**src/rtl/usb_tx_line_encoder_pkg.sv**
```systemverilog
// Shared types and line-level constants for the USB transmit line encoder.
// Line levels are packed as {d_plus, d_minus}.
package usb_line_pkg;

    typedef enum logic [1:0] {
        IDLE    = 2'd0,
        DATA    = 2'd1,
        EOP_SE0 = 2'd2,
        EOP_J   = 2'd3
    } tx_state_e;

    localparam logic [1:0] LINE_J_FS = 2'b10;
    localparam logic [1:0] LINE_K_FS = 2'b01;
    localparam logic [1:0] LINE_SE0  = 2'b00;

    // Idle (J) level for the selected speed; low speed swaps the pair.
    function automatic logic [1:0] line_j(input logic low_speed);
        return low_speed ? LINE_K_FS : LINE_J_FS;
    endfunction

    // Opposite differential state (J <-> K); only meaningful for J or K.
    function automatic logic [1:0] line_toggle(input logic [1:0] lvl);
        return {lvl[0], lvl[1]};
    endfunction

endpackage

```
**src/rtl/usb_tx_line_encoder_if.sv**
```systemverilog
// Serial bit handshake between the TX packetiser (master) and the line
// encoder (slave).
interface usb_tx_line_encoder_if;
    logic tx_start;
    logic bit_data;
    logic bit_valid;
    logic bit_ready;
    logic tx_eop;

    modport master (
        output tx_start,
        output bit_data,
        output bit_valid,
        output tx_eop,
        input  bit_ready
    );

    modport slave (
        input  tx_start,
        input  bit_data,
        input  bit_valid,
        input  tx_eop,
        output bit_ready
    );
endinterface

```
**src/rtl/usb_tx_line_encoder_timer.sv**
```systemverilog
// Wrapping bit-period counter. Runs 0..PERIOD-1 while enabled, can be
// preloaded to its last count so the strobe fires on the very next cycle,
// and parks at 0 when not running. Also suitable for the RX sampler.
module usb_bit_timer #(
    parameter int unsigned PERIOD = 8
) (
    input  logic clk,
    input  logic rst,
    input  logic run,
    input  logic load_last,
    output logic strobe
);
    localparam int unsigned CW = (PERIOD > 1) ? $clog2(PERIOD) : 1;
    localparam logic [CW-1:0] LAST = CW'(PERIOD - 1);

    logic [CW-1:0] cnt_r;

    assign strobe = (cnt_r == LAST);

    // Bit-period counter: preload, wrap at the end of a bit, or park at zero.
    always_ff @(posedge clk or posedge rst) begin
        if (rst) begin
            cnt_r <= {CW{1'b0}};
        end else if (load_last) begin
            cnt_r <= LAST;
        end else if (!run) begin
            cnt_r <= {CW{1'b0}};
        end else if (strobe) begin
            cnt_r <= {CW{1'b0}};
        end else begin
            cnt_r <= cnt_r + CW'(1);
        end
    end
endmodule

```
**src/rtl/usb_tx_line_encoder.sv**
```systemverilog
// USB transmit line encoder: bit stuffing, NRZI, per-bit timing and a
// self-timed EOP, driving the D+/D- pair from registers.
module usb_tx_line_encoder
    import usb_line_pkg::*;
#(
    parameter int CLKS_PER_BIT = 8,
    parameter int STUFF_LEN    = 6,
    parameter int EOP_SE0_BITS = 2,
    parameter int LOW_SPEED    = 0
) (
    input  logic                  clk,
    input  logic                  rst,
    usb_tx_line_encoder_if.slave  bus,
    output logic                  d_plus,
    output logic                  d_minus,
    output logic                  tx_active,
    output logic                  stuff_pulse,
    output logic                  eop_done,
    output logic                  err_underrun
);
    localparam int unsigned OW = $clog2(STUFF_LEN + 1);
    localparam int unsigned SW = $clog2(EOP_SE0_BITS + 1);
    localparam logic [OW-1:0] STUFF_MAX = OW'(STUFF_LEN);
    localparam logic [SW-1:0] SE0_LAST  = SW'(EOP_SE0_BITS - 1);
    localparam logic [1:0]    LINE_J    = line_j(LOW_SPEED != 0);

    if (CLKS_PER_BIT < 2) begin : g_bad_clks_per_bit
        $error("usb_tx_line_encoder: CLKS_PER_BIT must be >= 2");
    end
    if (STUFF_LEN < 1) begin : g_bad_stuff_len
        $error("usb_tx_line_encoder: STUFF_LEN must be >= 1");
    end
    if (EOP_SE0_BITS < 1) begin : g_bad_eop_se0_bits
        $error("usb_tx_line_encoder: EOP_SE0_BITS must be >= 1");
    end

    tx_state_e     state_r;
    logic [1:0]    line_r;
    logic [OW-1:0] ones_cnt_r;
    logic [SW-1:0] se0_cnt_r;
    logic          tx_active_r;
    logic          stuff_pulse_r;
    logic          eop_done_r;
    logic          err_underrun_r;

    logic strobe_s;
    logic stuff_due_s;
    logic start_s;

    assign start_s     = (state_r == IDLE) && bus.tx_start;
    assign stuff_due_s = (ones_cnt_r == STUFF_MAX);

    usb_bit_timer #(
        .PERIOD (CLKS_PER_BIT)
    ) u_bit_timer (
        .clk       (clk),
        .rst       (rst),
        .run       (state_r != IDLE),
        .load_last (start_s),
        .strobe    (strobe_s)
    );

    // Upstream bit is taken only at a DATA strobe that is not reserved for a stuffed bit.
    assign bus.bit_ready = (state_r == DATA) && strobe_s && !stuff_due_s;

    assign d_plus       = line_r[1];
    assign d_minus      = line_r[0];
    assign tx_active    = tx_active_r;
    assign stuff_pulse  = stuff_pulse_r;
    assign eop_done     = eop_done_r;
    assign err_underrun = err_underrun_r;

    // Packet FSM with registered line level, ones run length and status pulses.
    always_ff @(posedge clk or posedge rst) begin
        if (rst) begin
            state_r        <= IDLE;
            line_r         <= LINE_J;
            ones_cnt_r     <= {OW{1'b0}};
            se0_cnt_r      <= {SW{1'b0}};
            tx_active_r    <= 1'b0;
            stuff_pulse_r  <= 1'b0;
            eop_done_r     <= 1'b0;
            err_underrun_r <= 1'b0;
        end else begin
            stuff_pulse_r  <= 1'b0;
            eop_done_r     <= 1'b0;
            err_underrun_r <= 1'b0;
            case (state_r)
                IDLE: begin
                    line_r     <= LINE_J;
                    ones_cnt_r <= {OW{1'b0}};
                    se0_cnt_r  <= {SW{1'b0}};
                    if (bus.tx_start) begin
                        state_r     <= DATA;
                        tx_active_r <= 1'b1;
                    end else begin
                        tx_active_r <= 1'b0;
                    end
                end
                DATA: begin
                    if (strobe_s) begin
                        if (stuff_due_s) begin
                            // Stuffed 0 always toggles, even after the last data bit.
                            line_r        <= line_toggle(line_r);
                            ones_cnt_r    <= {OW{1'b0}};
                            stuff_pulse_r <= 1'b1;
                        end else if (bus.bit_valid) begin
                            if (bus.bit_data) begin
                                ones_cnt_r <= ones_cnt_r + OW'(1);
                            end else begin
                                line_r     <= line_toggle(line_r);
                                ones_cnt_r <= {OW{1'b0}};
                            end
                        end else if (bus.tx_eop) begin
                            state_r   <= EOP_SE0;
                            line_r    <= LINE_SE0;
                            se0_cnt_r <= {SW{1'b0}};
                        end else begin
                            // Starved mid-packet: flag it and close the packet cleanly.
                            err_underrun_r <= 1'b1;
                            state_r        <= EOP_SE0;
                            line_r         <= LINE_SE0;
                            se0_cnt_r      <= {SW{1'b0}};
                        end
                    end
                end
                EOP_SE0: begin
                    if (strobe_s) begin
                        if (se0_cnt_r == SE0_LAST) begin
                            state_r <= EOP_J;
                            line_r  <= LINE_J;
                        end else begin
                            se0_cnt_r <= se0_cnt_r + SW'(1);
                        end
                    end
                end
                EOP_J: begin
                    if (strobe_s) begin
                        state_r     <= IDLE;
                        tx_active_r <= 1'b0;
                        eop_done_r  <= 1'b1;
                    end
                end
                default: begin
                    state_r     <= IDLE;
                    line_r      <= LINE_J;
                    tx_active_r <= 1'b0;
                end
            endcase
        end
    end
endmodule
```
**src/flat_wrapper.sv**
```systemverilog
// flat-port wrapper written by rule: the top's interface ports become plain ports
module usb_tx_line_encoder_flat import usb_line_pkg::*;
#(
    parameter int CLKS_PER_BIT = 8,
    parameter int STUFF_LEN    = 6,
    parameter int EOP_SE0_BITS = 2,
    parameter int LOW_SPEED    = 0
)
  (clk, rst, d_plus, d_minus, tx_active, stuff_pulse, eop_done, err_underrun, bus_tx_start, bus_bit_data, bus_bit_valid, bus_tx_eop, bus_bit_ready);
  usb_tx_line_encoder_if bus_i ();
  input  logic clk;
  input  logic rst;
  output logic d_plus;
  output logic d_minus;
  output logic tx_active;
  output logic stuff_pulse;
  output logic eop_done;
  output logic err_underrun;
  input wire logic [$bits(bus_i.tx_start)-1:0] bus_tx_start;
  input wire logic [$bits(bus_i.bit_data)-1:0] bus_bit_data;
  input wire logic [$bits(bus_i.bit_valid)-1:0] bus_bit_valid;
  input wire logic [$bits(bus_i.tx_eop)-1:0] bus_tx_eop;
  output wire logic [$bits(bus_i.bit_ready)-1:0] bus_bit_ready;
  assign bus_i.tx_start = bus_tx_start;
  assign bus_i.bit_data = bus_bit_data;
  assign bus_i.bit_valid = bus_bit_valid;
  assign bus_i.tx_eop = bus_tx_eop;
  assign bus_bit_ready = bus_i.bit_ready;
  usb_tx_line_encoder #(.CLKS_PER_BIT(CLKS_PER_BIT), .STUFF_LEN(STUFF_LEN), .EOP_SE0_BITS(EOP_SE0_BITS), .LOW_SPEED(LOW_SPEED)) u_core (.clk(clk), .rst(rst), .bus(bus_i), .d_plus(d_plus), .d_minus(d_minus), .tx_active(tx_active), .stuff_pulse(stuff_pulse), .eop_done(eop_done), .err_underrun(err_underrun));
endmodule
```
**config.mk**
```make
export PLATFORM = ihp-sg13g2
export DESIGN_NAME = usb_tx_line_encoder_flat
export DESIGN_NICKNAME = d
export VERILOG_FILES = /design/src/rtl/usb_tx_line_encoder_pkg.sv /design/src/rtl/usb_tx_line_encoder_if.sv /design/src/rtl/usb_tx_line_encoder_timer.sv /design/src/rtl/usb_tx_line_encoder.sv /design/src/flat_wrapper.sv
export SDC_FILE = /design/constraint.sdc
export NUM_CORES = 1
export LEC_CHECK = 0
export BUFFER_PORTS_ARGS = -buffer_cell sg13g2_buf_2
export CAP_MARGIN = 20
export CORE_AREA = 24 24 87 90
export CTS_BUF_LIST = sg13g2_buf_2
export CTS_CLUSTER_SIZE = 4
export DETAILED_ROUTE_END_ITERATION = 6
export DIE_AREA = 0 0 111 114
export HOLD_SLACK_MARGIN = 0.06
export MAX_ROUTING_LAYER = Metal4
export PLACE_DENSITY_LB_ADDON = 0.12
export SETUP_SLACK_MARGIN = 0.02
export SYNTH_ARGS = -nofsm -noshare
export SYNTH_HDL_FRONTEND = slang
export SYNTH_SLANG_ARGS = --single-unit
```
**constraint.sdc**
```tcl
create_clock -name clk -period 0.89 [get_ports clk]
set_input_delay 0.089 -clock clk [delete_from_list [all_inputs] [get_ports clk]]
set_output_delay 0.089 -clock clk [all_outputs]
set_load 0.02 [all_outputs]
```
Word level (Yosys, flattened, before mapping)
Cells that the tools add are included.
{"block": "word_totals", "ff_bits": 16, "in_bits": 6, "output_inout_bits": 7}
{"block": "classes", "muxes": 42, "add_sub_neg": 3, "reduce_logical": 14, "n_eq_ne": 16}
{"op": "$mux W2", "n": 18}
{"op": "$mux W3", "n": 7}
{"op": "$mux W1", "n": 12}
{"op": "$pmux W2 S3", "n": 2}
{"op": "$ne A2 B1 Y1 const B", "n": 4}
{"op": "$ne A2 B2 Y1 const B", "n": 4}
{"op": "$pmux W2 S4", "n": 1}
{"op": "$reduce_and A7 Y1", "n": 1}
{"op": "$add A3 B1 Y3 const B", "n": 2}
{"op": "$eq A3 B3 Y1 const B", "n": 2}
{"op": "$pmux W3 S2", "n": 1}
{"op": "$reduce_and A6 Y1", "n": 1}
{"op": "$reduce_bool A2 Y1", "n": 3}
{"op": "$reduce_and A5 Y1", "n": 1}
{"op": "$eq A2 B1 Y1 const B", "n": 2}
{"op": "$eq A2 B2 Y1 const B", "n": 2}
{"op": "$ne A4 B3 Y1 const B", "n": 1}
{"op": "$logic_and A1 B1 Y1", "n": 3}
{"op": "$ne A3 B2 Y1 const B", "n": 1}
{"op": "$reduce_and A3 Y1", "n": 1}
{"op": "$reduce_bool A3 Y1", "n": 1}
{"op": "$add A2 B1 Y2 const B", "n": 1}
{"op": "$logic_not A2 Y1", "n": 1}
{"op": "$pmux W1 S2", "n": 1}
{"op": "other kinds (2)", "n": 2}

Logic depth before layout (Yosys ltp)
Gate-level depths: netlist of the first run.
{"block": "logic_depth", "ltp_word": 6, "mapped_depth": 4, "depth_no_buf": 4}

Modules after synthesis
A second synthesis of the first run with hierarchy kept.
{"block": "hier_totals", "cells_unflattened": 93, "hier_area_um2": 1487.7}
{"module": "usb_tx_line_encoder", "seq_area_each_um2": 636.9, "cells_per_inst": 81, "n_inst": 1, "area_each_um2": 1239.2}
{"module": "usb_bit_timer", "seq_area_each_um2": 147.0, "cells_per_inst": 12, "n_inst": 1, "area_each_um2": 248.6}

Worst setup path before layout of the first run
No wires, ideal clock.
{"block": "synth_timing", "path_type": "reg2reg", "startpoint": "reg u_core.u_bit_timer.cnt_r[0]", "endpoint": "reg u_core.line_r[0]", "setup_time_ns": 0.119, "path_stages_with_launch": 5, "slack_ns": 0.035, "synth_period_minus_slack_ns": 0.855, "t_arrival_ns": 0.736, "n_path_buf": 0, "cell_sequence": "dfrbpq_1 nand4_1 o21ai_1 a22oi_1 a21o_1"}
{"block": "synth_between", "elab_chain_cells": 3}
{"item": "start: declaration", "line": "usb_tx_line_encoder_timer.sv:16", "source": "logic [CW-1:0] cnt_r;"}
{"item": "start signal: assignment", "line": "usb_tx_line_encoder_timer.sv:23", "source": "cnt_r <= {CW{1'b0}};"}
{"item": "start signal: assignment", "line": "usb_tx_line_encoder_timer.sv:27", "source": "cnt_r <= {CW{1'b0}};"}
{"item": "start signal: assignment", "line": "usb_tx_line_encoder_timer.sv:29", "source": "cnt_r <= {CW{1'b0}};"}
{"item": "$eq A3 B3 Y1 *", "line": "usb_tx_line_encoder_timer.sv:18", "source": "assign strobe = (cnt_r == LAST);"}
{"item": "$ne A2 B1 Y1 (no line)"}
{"item": "$reduce_and A5 Y1 (no line) *"}
{"item": "end signal: assignment", "line": "usb_tx_line_encoder.sv:104", "source": "line_r <= line_toggle(line_r);"}
{"item": "end signal: assignment", "line": "usb_tx_line_encoder.sv:111", "source": "line_r <= line_toggle(line_r);"}
{"item": "end: declaration", "line": "usb_tx_line_encoder.sv:38", "source": "logic [1:0] line_r;"}
Mark *: on every way between the ends. The rest lies on a longest branch, timed or not.
A chain may end at the register's enable or synchronous reset.

Worst setup path after layout of the first run
Same ends and word-level chain as after synthesis.

==> metrics.md, run 1 <==
| Metric | Value |
|---|---|
| Vias per cell | `5.65` |
| Sequential fraction of the synthesis area | `54.5%` |
| Largest net degree at the start of global routing | `9` |
| Multiplexer area fraction after synthesis | `0%` |
| Worst-Skew Late Latency | `0.18 ns` |
| Startpoint types | `flop` |
| Final Hold Fails | `0` |
| I/O Buffers | `12` |
| Yosys cell types | `20` |
| Pre-CTS WS | `-0.0101 ns` |
| Flops & latches, synth | `16` |
| Drt first-iter violations | `50` |
| Root buf cell | `buf_2` |
| Reg area | `787 µm²` |
| Total GRT Usage | `4.55%` |
| Clock slew at reported path FFs | `0.05 ns` |
| Core box area | `3800 µm²` |
| Row cnt | `16` |
| Xor and xnor fraction of the mapped netlist area | `1.01%` |
| Die width | `111 µm` |
| Count of warnings emitted by yosys | `1` |
| Crit path max fanout | `5` |
| Max clock buf depth | `2` |
| TritonCTS buffer count | `5` |
| Tap cells | `0` |
| RSZ-0062 raised after global routing | `yes` |
| Simple-gate portion of the synthesized area | `22.9%` |
| Inserted Diodes | `0` |
| Post-Syn Area | `1440 µm²` |
| Post-DR wirelength/cell | `21.5 µm` |
| ANT nets after route | `0` |
| Worst vdd ir | `7080 µV` |
| Pint | `1.88 mW` |
| Final setup fails | `3` |
| Mapped Cells | `87` |
| Most frequent cells in the layout | `buf_1, buf_2, a21oi_1, dfrbpq_1, nor3_1` |
| Antenna violations before repair | `0` |
| Violated checks | `negative setup slack` |
| Arr. time, crit path | `0.98 ns` |
| NumNets Final | `138` |
| Lkg Pwr | `129 nW` |
| Detailed placement HPWL | `2160 µm` |
| Area delta synth->final | `29.7%` |
| Area of the multi-input gates | `617 µm²` |
| FILL cells | `235` |
| Grt ovf | `0` |
| Die height | `114 µm` |
| Post-route minimum period | `0.912 ns` |
| CTS Sinks | `16` |
| Switching Power | `0.748 mW` |
| Largest family of logic cells by synthesized area | `simple AND/OR/NAND/NOR gates` |
| Fmax | `1.10 GHz` |
| Crit share post-route | `103%` |
| CTS H-tree lvls | `2` |
| DRT Pass-1 Iters | `4` |
| Die area | `12700 µm²` |
| Commonest non-fill, non-tap cell in the layout | `buf_1` |
| Post-synthesis compound-gate area fraction | `18.3%` |
| Max_cap viols | `0` |
| GP Congestion | `0.580` |
| Syn_area_per_cell | `16.5 µm²` |
| Status | `complete, but fails checks` |
| Synth Flop Type | `dfrbpq_1` |
| Slew HR | `90.5%` |
| Share of cells above drive strength 1 | `24.6%` |
| Clock power frac | `9.9%` |
| Initial cell density of the core | `37.8%` |
| Worst endpoint required time | `0.95 ns` |
| P per Cell Area | `1410 nW/µm²` |
| Switching share of power | `28.4%` |
| Final Max Slew Viols | `0` |
| Sequential share of power | `54.0%` |
| Post-route DRC | `0` |
| Placed Area | `1700 µm²` |
| Via Count | `735` |
| First-pass GRT wire length | `4330 µm` |
| Max-fanout violation count | `0` |
| TritonCTS clock tree | `done` |
| Post-synthesis net count | `93` |
| HP Class | `in2reg` |
| Worst Setup Path Type | `reg2reg` |
| Crit end category | `flop` |
| Setup WS post-layout | `-0.0223 ns` |
| Combinational power share | `36.1%` |
| Design area | `1860 µm²` |
| Worst Skew | `0.00563 ns` |
| Worst slew pin tran | `0.239 ns` |
| Detailed Route WL | `2800 µm` |
| Vias in the first global route | `747` |
| I/O pin total | `13` |
==> Yosys cell counts (2+ instances only) <==
library cell / number / area [µm²]
dfrbpq_1: 16 / 784
a21oi_1: 14 / 127
nor3_1: 9 / 81.6
o21ai_1: 7 / 63.5
inv_1: 6 / 32.7
nor2_1: 6 / 43.5
a21o_1: 4 / 50.8
nand2_1: 3 / 21.8
nand2b_1: 3 / 27.2
nand3_1: 3 / 27.2
nor2b_1: 3 / 27.2
a22oi_1: 2 / 21.7
nand2b_2: 2 / 29.0
nand3b_1: 2 / 25.4
nand4_1: 2 / 21.8
==> metrics by stage <==
step                utilization (%)  cells  hold slack, ns  power (mW)  TNS, ns
finish                         49.0    130           0.116        2.63  -0.0653
detailed placement             44.8    117           0.213        2.25  -0.0101
floorplan                         -     87           0.148        1.92        0
global placement               44.8    117           0.210        2.24        0
global route                   49.0    130           0.115        2.80   -0.743
CTS                            47.2    125           0.139        2.57  -0.0358
==> cell type report <==
cell class	instances	area share (%)
Clock buffer	5	2.43
Timing Repair Buffer	39	20.1
Sequential cell	16	42.3
Inverter	7	2.14
Multi-Input combinational cell	63	33.1
==> power groups by stage <==
| stage | logic, mW | registers (mW) | clock network (mW) |
|---|---|---|---|
| 3_5_place_dp | 0.821 | 1.43 | 0 |
| 5_1_grt | 1.06 | 1.44 | 0.300 |
| 4_1_cts | 0.877 | 1.42 | 0.270 |
| 6_report | 0.951 | 1.42 | 0.260 |
| 3_3_place_gp | 0.820 | 1.42 | 0 |
| 2_1_floorplan | 0.458 | 1.46 | 0 |
==> path summary, 6_finish.rpt <==
| check | to | start | depth (start not counted) | slack [ns] |
|---|---|---|---|---|
| setup / recovery | u_core.line_r[0] | u_core.u_bit_timer.cnt_r[0] | 6 | -0.02 |
| hold / removal | u_core.u_bit_timer.cnt_r[0] | bus_tx_start | 3 | 0.12 |
| setup reg to reg | u_core.line_r[0] | u_core.u_bit_timer.cnt_r[0] | 6 | -0.02 |
| hold reg to reg | u_core.tx_active | u_core.tx_active | 2 | 0.30 |
| max in group asynchronous | u_core.stuff_pulse | rst | 3 | 0.43 |
| min in group asynchronous | u_core.line_r[1] | rst | 2 | 0.31 |
==> metal layers <==
metal	global-route usage (%)	routed length (µm)	part of all wire (%)	up-vias
Metal1	-	-	-	405
Metal2	8.75	1610	57	320
Metal3	4.80	1120	40	10
Metal4	0	65	2.3	0
Metal5	-	0	0	-
==> flip-flops by register name, indices dropped and copies added, names as in the netlist <==
register	cells
u_core.line_r	2
u_core.tx_active	1
u_core.eop_done	1
u_core.stuff_pulse	1
u_core.ones_cnt_r	3
u_core.state_r	2
u_core.err_underrun	1
u_core.se0_cnt_r	2
u_core.u_bit_timer.cnt_r	3
==> cells by family after synthesis <==
| family | count (synthesis) |
|---|---|
| flip-flops | 16 |
| XOR/XNOR | 1 |
| AND/OR/NAND/NOR | 35 |
| buffers and inverters | 8 |
| AO/OA/AOI/OAI | 27 |
==> worst max-delay path, cell delays in order, from the launching register on <==
cell	delay, ns
dfrbpq_2	0.20
nand4_1	0.13
nand2b_2	0.15
buf_1	0.09
buf_8	0.08
nor2b_1	0.06
a21o_1	0.08
==> timing repair <==
item                                    CTS  global route
endpoints found under the hold margin     1             0
cloned                                    0             0
setup buffers                             2             5
hold buffers                              1             0
endpoints found under the setup margin    4            16
resized for setup                         3             7
pin swaps                                 5             7
(Power assumes the default switching activity.)
==> inputs of run 2 (changes only) <==
BUFFER_PORTS_ARGS = -buffer_cell sg13g2_buf_4   (was -buffer_cell sg13g2_buf_2)
==> run 2 against run 1 <==
The flow still finishes with violations (negative setup slack). Worst setup slack lost 0.021 ns. Count of clock-buffer cells in the layout is the same. Global-route usage grew 0.16 points. Routed wire length grew 0.93%. Sequential share of layout area shrank 1.2 points. Non-clock buffer count grew 2. Critical path type is now reg2out. Largest power group unchanged.
==> metrics.md, run 2 (synthesis gave the netlist of run 1 again) <==
| Metric | Value |
|---|---|
| Die height | `114 µm` |
| NumNets Final | `140` |
| Max_cap viols | `0` |
| Crit share post-route | `105%` |
| Lkg Pwr | `126 nW` |
| Worst vdd ir | `10400 µV` |
| DRT Pass-1 Iters | `3` |
| Vias in the first global route | `771` |
| Final setup fails | `3` |
| Worst Setup Path Type | `reg2out` |
| ANT nets after route | `0` |
| Placed insts | `117` |
| Post-DR wirelength/cell | `21.4 µm` |
| Worst Skew | `0.00593 ns` |
| Max-fanout violation count | `0` |
| Most frequent cells in the layout | `buf_1, a21oi_1, buf_4` |
| P per Cell Area | `1380 nW/µm²` |
| Row cnt | `16` |
| Final Max Slew Viols | `0` |
| Die area | `12700 µm²` |
| Largest net degree at the start of global routing | `9` |
| Grt ovf | `0` |
| I/O pin total | `13` |
| Worst-Skew Late Latency | `0.18 ns` |
| Count of non-filler cells in the finished layout | `132` |
| FILL cells | `234` |
| HP Class | `in2async` |
| Total GRT Usage | `4.71%` |
| Root buf cell | `buf_2` |
| Slew HR | `91.1%` |
| RSZ-0062 raised after global routing | `yes` |
| Worst slew pin tran | `0.223 ns` |
| Final hold slack | `0.126 ns` |
| First-pass GRT wire length | `4560 µm` |
| Post-route DRC | `0` |
| Fmax | `1.07 GHz` |
| Tap cells | `0` |
| Post-layout util | `50.7%` |
| Startpoint types | `flop` |
| CTS H-tree lvls | `2` |
| TritonCTS clock tree | `done` |
| Area of the multi-input gates | `637 µm²` |
| Detailed Route WL | `2820 µm` |
| Violated checks | `negative setup slack` |
| Core box area | `3800 µm²` |
| Via Count | `739` |
| Post-route minimum period | `0.933 ns` |
| Max clock buf depth | `2` |
| Top flop regs | `u_core.ones_cnt_r x3, u_core.u_bit_timer.cnt_r x3` |
| Final Hold Fails | `0` |
| Detailed placement HPWL | `2130 µm` |
| GP Congestion | `0.580` |
| Antenna violations before repair | `0` |
| Area delta synth->final | `34.1%` |
| Status | `complete, but fails checks` |
| Top sig layer | `Metal4` |
| Metal4 WL | `18 µm` |
| TritonCTS buffer count | `5` |
| Crit path max fanout | `3` |
| Initial cell density of the core | `37.8%` |
| Metal2 wire length | `1630 µm` |
| Vias per cell | `5.60` |
| Share of cells above drive strength 1 | `29.5%` |
| Inserted Diodes | `0` |
| Drt first-iter violations | `50` |
| Clock slew at reported path FFs | `0.05 ns` |
| Commonest non-fill, non-tap cell in the layout | `buf_1` |
| Arr. time, crit path | `0.84 ns` |
| Placed Area | `1750 µm²` |
| CTS Sinks | `16` |
| Design area | `1930 µm²` |
| I/O Buffers | `12` |
| Crit end category | `output port` |
| Reg area | `791 µm²` |
| Worst endpoint required time | `0.80 ns` |
| Setup WS post-layout | `-0.0430 ns` |
| Metal3 WL | `1180 µm` |
| Die width | `111 µm` |
| Total chip power | `2.66 mW` |
[run 2: worst max-delay path: stages (launching register included)]
cell,delay [ns]
dfrbpq_2,0.20
nand4_1,0.14
nand2b_2,0.15
nor2b_1,0.07
buf_4,0.11
[run 2: per-stage QoR]
step	TNS (ns)	worst slack, ns
after detailed placement	-0.0830	-0.0577
after floorplan	0	0.0355
after CTS	-0.0707	-0.0657
after global routing	-0.836	-0.153
final	-0.123	-0.0430
after global placement	-0.149	-0.0845
[run 2: final timing paths]
path / start / endpoint / slack (ns) / cells after the start
setup / recovery: u_core.u_bit_timer.cnt_r[1] / bus_bit_ready / -0.04 / 4
hold / removal: rst / u_core.ones_cnt_r[1] / 0.13 / 2
setup reg to reg: u_core.u_bit_timer.cnt_r[2] / u_core.line_r[0] / -0.04 / 5
hold reg to reg: u_core.tx_active / u_core.tx_active / 0.30 / 2
max in group asynchronous: rst / u_core.eop_done / 0.47 / 3
min in group clk: bus_tx_start / u_core.u_bit_timer.cnt_r[0] / 0.13 / 3
[run 2: metal layers]
metal / GRT usage [%] / vias to the layer above
Metal2: 8.52 / 328
Metal1: - / 407
Metal5: - / -
Metal3: 5.37 / 4
Metal4: 0 / 0
[run 2: timing repair]
action                                 in CTS  in global routing
endpoints found under the hold margin       1                  0
setup endpoints to repair                   6                 17
resized for setup                           4                 11
hold buffers                                1                  0
pin swaps                                   5                  3
setup buffers                               5                  5
[run 2: area by class of cell]
type	instances	area share (%)
Clock buffer	5	2.35
Sequential cell	16	41.1
Multi-Input combinational cell	63	33.1
Timing Repair Buffer	41	21.5
Inverter	7	2.07
[run 2: power by group]
| group | internal, mW | total [mW] | switching [mW] |
|---|---|---|---|
| Combinational | 0.462 | 0.985 | 0.523 |
| Sequential | 1.33 | 1.42 | 0.0901 |
| Clock | 0.111 | 0.255 | 0.144 |
| Total | 1.90 | 2.66 | 0.758 |
==> inputs of run 3 (changes only) <==
SKIP_CTS_REPAIR_TIMING = 1   (was default)
==> run 3 against run 2 <==
The flow still finishes with violations (negative setup slack). Final cell count rose by 0.76%. Worst setup slack got worse by 0.064 ns. Count of clock-buffer cells in the layout did not move. First-iteration DRC count fell by 14%. Maximum frequency fell by 6.4%. Design area fell by 0.66%.
==> metrics.md, run 3 (synthesis gave the netlist of run 1 again) <==
| Metric | Value |
|---|---|
| Clock slew at reported path FFs | `0.05 ns` |
| Worst endpoint required time | `0.80 ns` |
| I/O pin total | `13` |
| Lkg Pwr | `127 nW` |
| Metal4 WL | `13 µm` |
| Tap cells | `0` |
| NumNets Final | `141` |
| Die area | `12700 µm²` |
| Worst slew pin tran | `0.219 ns` |
| First-pass GRT wire length | `4390 µm` |
| Total GRT Usage | `4.57%` |
| Switching Power | `0.735 mW` |
| Worst Skew | `0.00481 ns` |
| Startpoint types | `flop` |
| Status | `complete, but fails checks` |
| Post-route minimum period | `0.997 ns` |
| Commonest non-fill, non-tap cell in the layout | `buf_1` |
| RSZ-0062 raised after global routing | `yes` |
| Largest net degree at the start of global routing | `9` |
| Antenna violations before repair | `0` |
| Final Max Slew Viols | `0` |
| Design area | `1910 µm²` |
| Post-DR wirelength/cell | `20.8 µm` |
| Final Hold Fails | `0` |
| DRT Pass-1 Iters | `3` |
| GP Congestion | `0.580` |
| Max-fanout violation count | `0` |
| Via Count | `727` |
| Violated checks | `negative setup slack` |
| Sequential share of power | `54.1%` |
| CTS Sinks | `16` |
| Detailed Route WL | `2770 µm` |
| Clock power frac | `9.7%` |
| TritonCTS clock tree | `done` |
| Root buf cell | `buf_2` |
| Final setup fails | `5` |
| Worst vdd ir | `14300 µV` |
| Row cnt | `16` |
| Crit share post-route | `112%` |
| ANT nets after route | `0` |
| Worst-Skew Late Latency | `0.18 ns` |
| Worst path cell trace | `nand4_1 > nand2b_2 > nor2b_1 > buf_4` |
| Crit end category | `output port` |
| Crit path largest cell delay | `0.20 ns` |
| Total chip power | `2.62 mW` |
| Slew HR | `91.3%` |
| Setup WS post-layout | `-0.107 ns` |
| I/O Buffers | `12` |
| CTS H-tree lvls | `2` |
| WP buf/inv | `1` |
| HP Class | `in2async` |
| Post-route DRC | `0` |
| Delay-heaviest family, CP | `simple AND/OR/NAND/NOR gates` |
| Die height | `114 µm` |
| Drt first-iter violations | `43` |
| Metal2 wire length | `1580 µm` |
| Initial cell density of the core | `37.8%` |
| Placed Area | `1750 µm²` |
| Pint | `1.88 mW` |
| Grt ovf | `0` |
| Switching share of power | `28.1%` |
| Max clock buf depth | `2` |
| FILL cells | `234` |
| Vias per cell | `5.47` |
| Placed insts | `117` |
| Arr. time, crit path | `0.91 ns` |
| Area delta synth->final | `33.2%` |
| Count of non-filler cells in the finished layout | `133` |
| Worst Setup Path Type | `reg2out` |
| Fmax | `1.00 GHz` |
| P per Cell Area | `1370 nW/µm²` |
| Share of cells above drive strength 1 | `24.8%` |
| Combinational power share | `36.3%` |
| Inserted Diodes | `0` |
| Most frequent cells in the layout | `buf_1, a21oi_1, buf_4` |
| Crit path max fanout | `4` |
| Max_cap viols | `0` |
| Metal3 WL | `1170 µm` |
| TritonCTS buffer count | `5` |
| CP max stage cell | `dfrbpq_2` |
| Detailed placement HPWL | `2130 µm` |
| Top flop regs | `u_core.ones_cnt_r x3, u_core.u_bit_timer.cnt_r x3` |
| Vias in the first global route | `732` |
| Die width | `111 µm` |
| Core box area | `3800 µm²` |
[run 3: path summary, 6_finish.rpt]
kind | to | slack, ns | startpoint | cells past startpoint
max in group asynchronous | u_core.se0_cnt_r[1] | 0.47 | rst | 3
max reg2reg | u_core.ones_cnt_r[2] | -0.03 | u_core.u_bit_timer.cnt_r[1] | 6
max | bus_bit_ready | -0.11 | u_core.u_bit_timer.cnt_r[1] | 4
min in group clk | u_core.u_bit_timer.cnt_r[0] | 0.13 | bus_tx_start | 3
min reg2reg | u_core.tx_active | 0.30 | u_core.tx_active | 2
min | u_core.ones_cnt_r[1] | 0.13 | rst | 2
[run 3: per-stage QoR]
stage	utilization, %	setup WS (ns)	setup TNS (ns)	hold slack (ns)
final	50.3	-0.107	-0.181	0.128
after global routing	50.3	-0.189	-0.961	0.115
after CTS	47.2	-0.192	-0.345	0.0309
after detailed placement	46.0	-0.0577	-0.0830	0.223
after global placement	46.0	-0.0845	-0.149	0.224
after floorplan	-	0.0355	0	0.148
[run 3: power by group through the flow]
stage          registers, mW  logic, mW  clock network [mW]
4_1_cts                 1.40      0.862               0.261
5_1_grt                 1.44       1.08               0.292
2_1_floorplan           1.46      0.458                   0
3_5_place_dp            1.41      0.857                   0
3_3_place_gp            1.41      0.851                   0
6_report                1.42      0.949               0.253
[run 3: cell type report]
cell class | count | area, µm² | area share (%)
flip-flops and latches | 16 | 791 | 41.3
multi-input cells | 63 | 624 | 32.6
repair buffers | 42 | 414 | 21.6
clock buffers | 5 | 45.4 | 2.37
inverters | 7 | 39.9 | 2.09
[run 3: routing by layer]
| metal | GRT usage (%) | vias to the layer above | share of wire [%] |
|---|---|---|---|
| Metal5 | - | - | 0 |
| Metal2 | 8.29 | 314 | 57 |
| Metal1 | - | 411 | - |
| Metal3 | 5.20 | 2 | 42 |
| Metal4 | 0 | 0 | 0.47 |
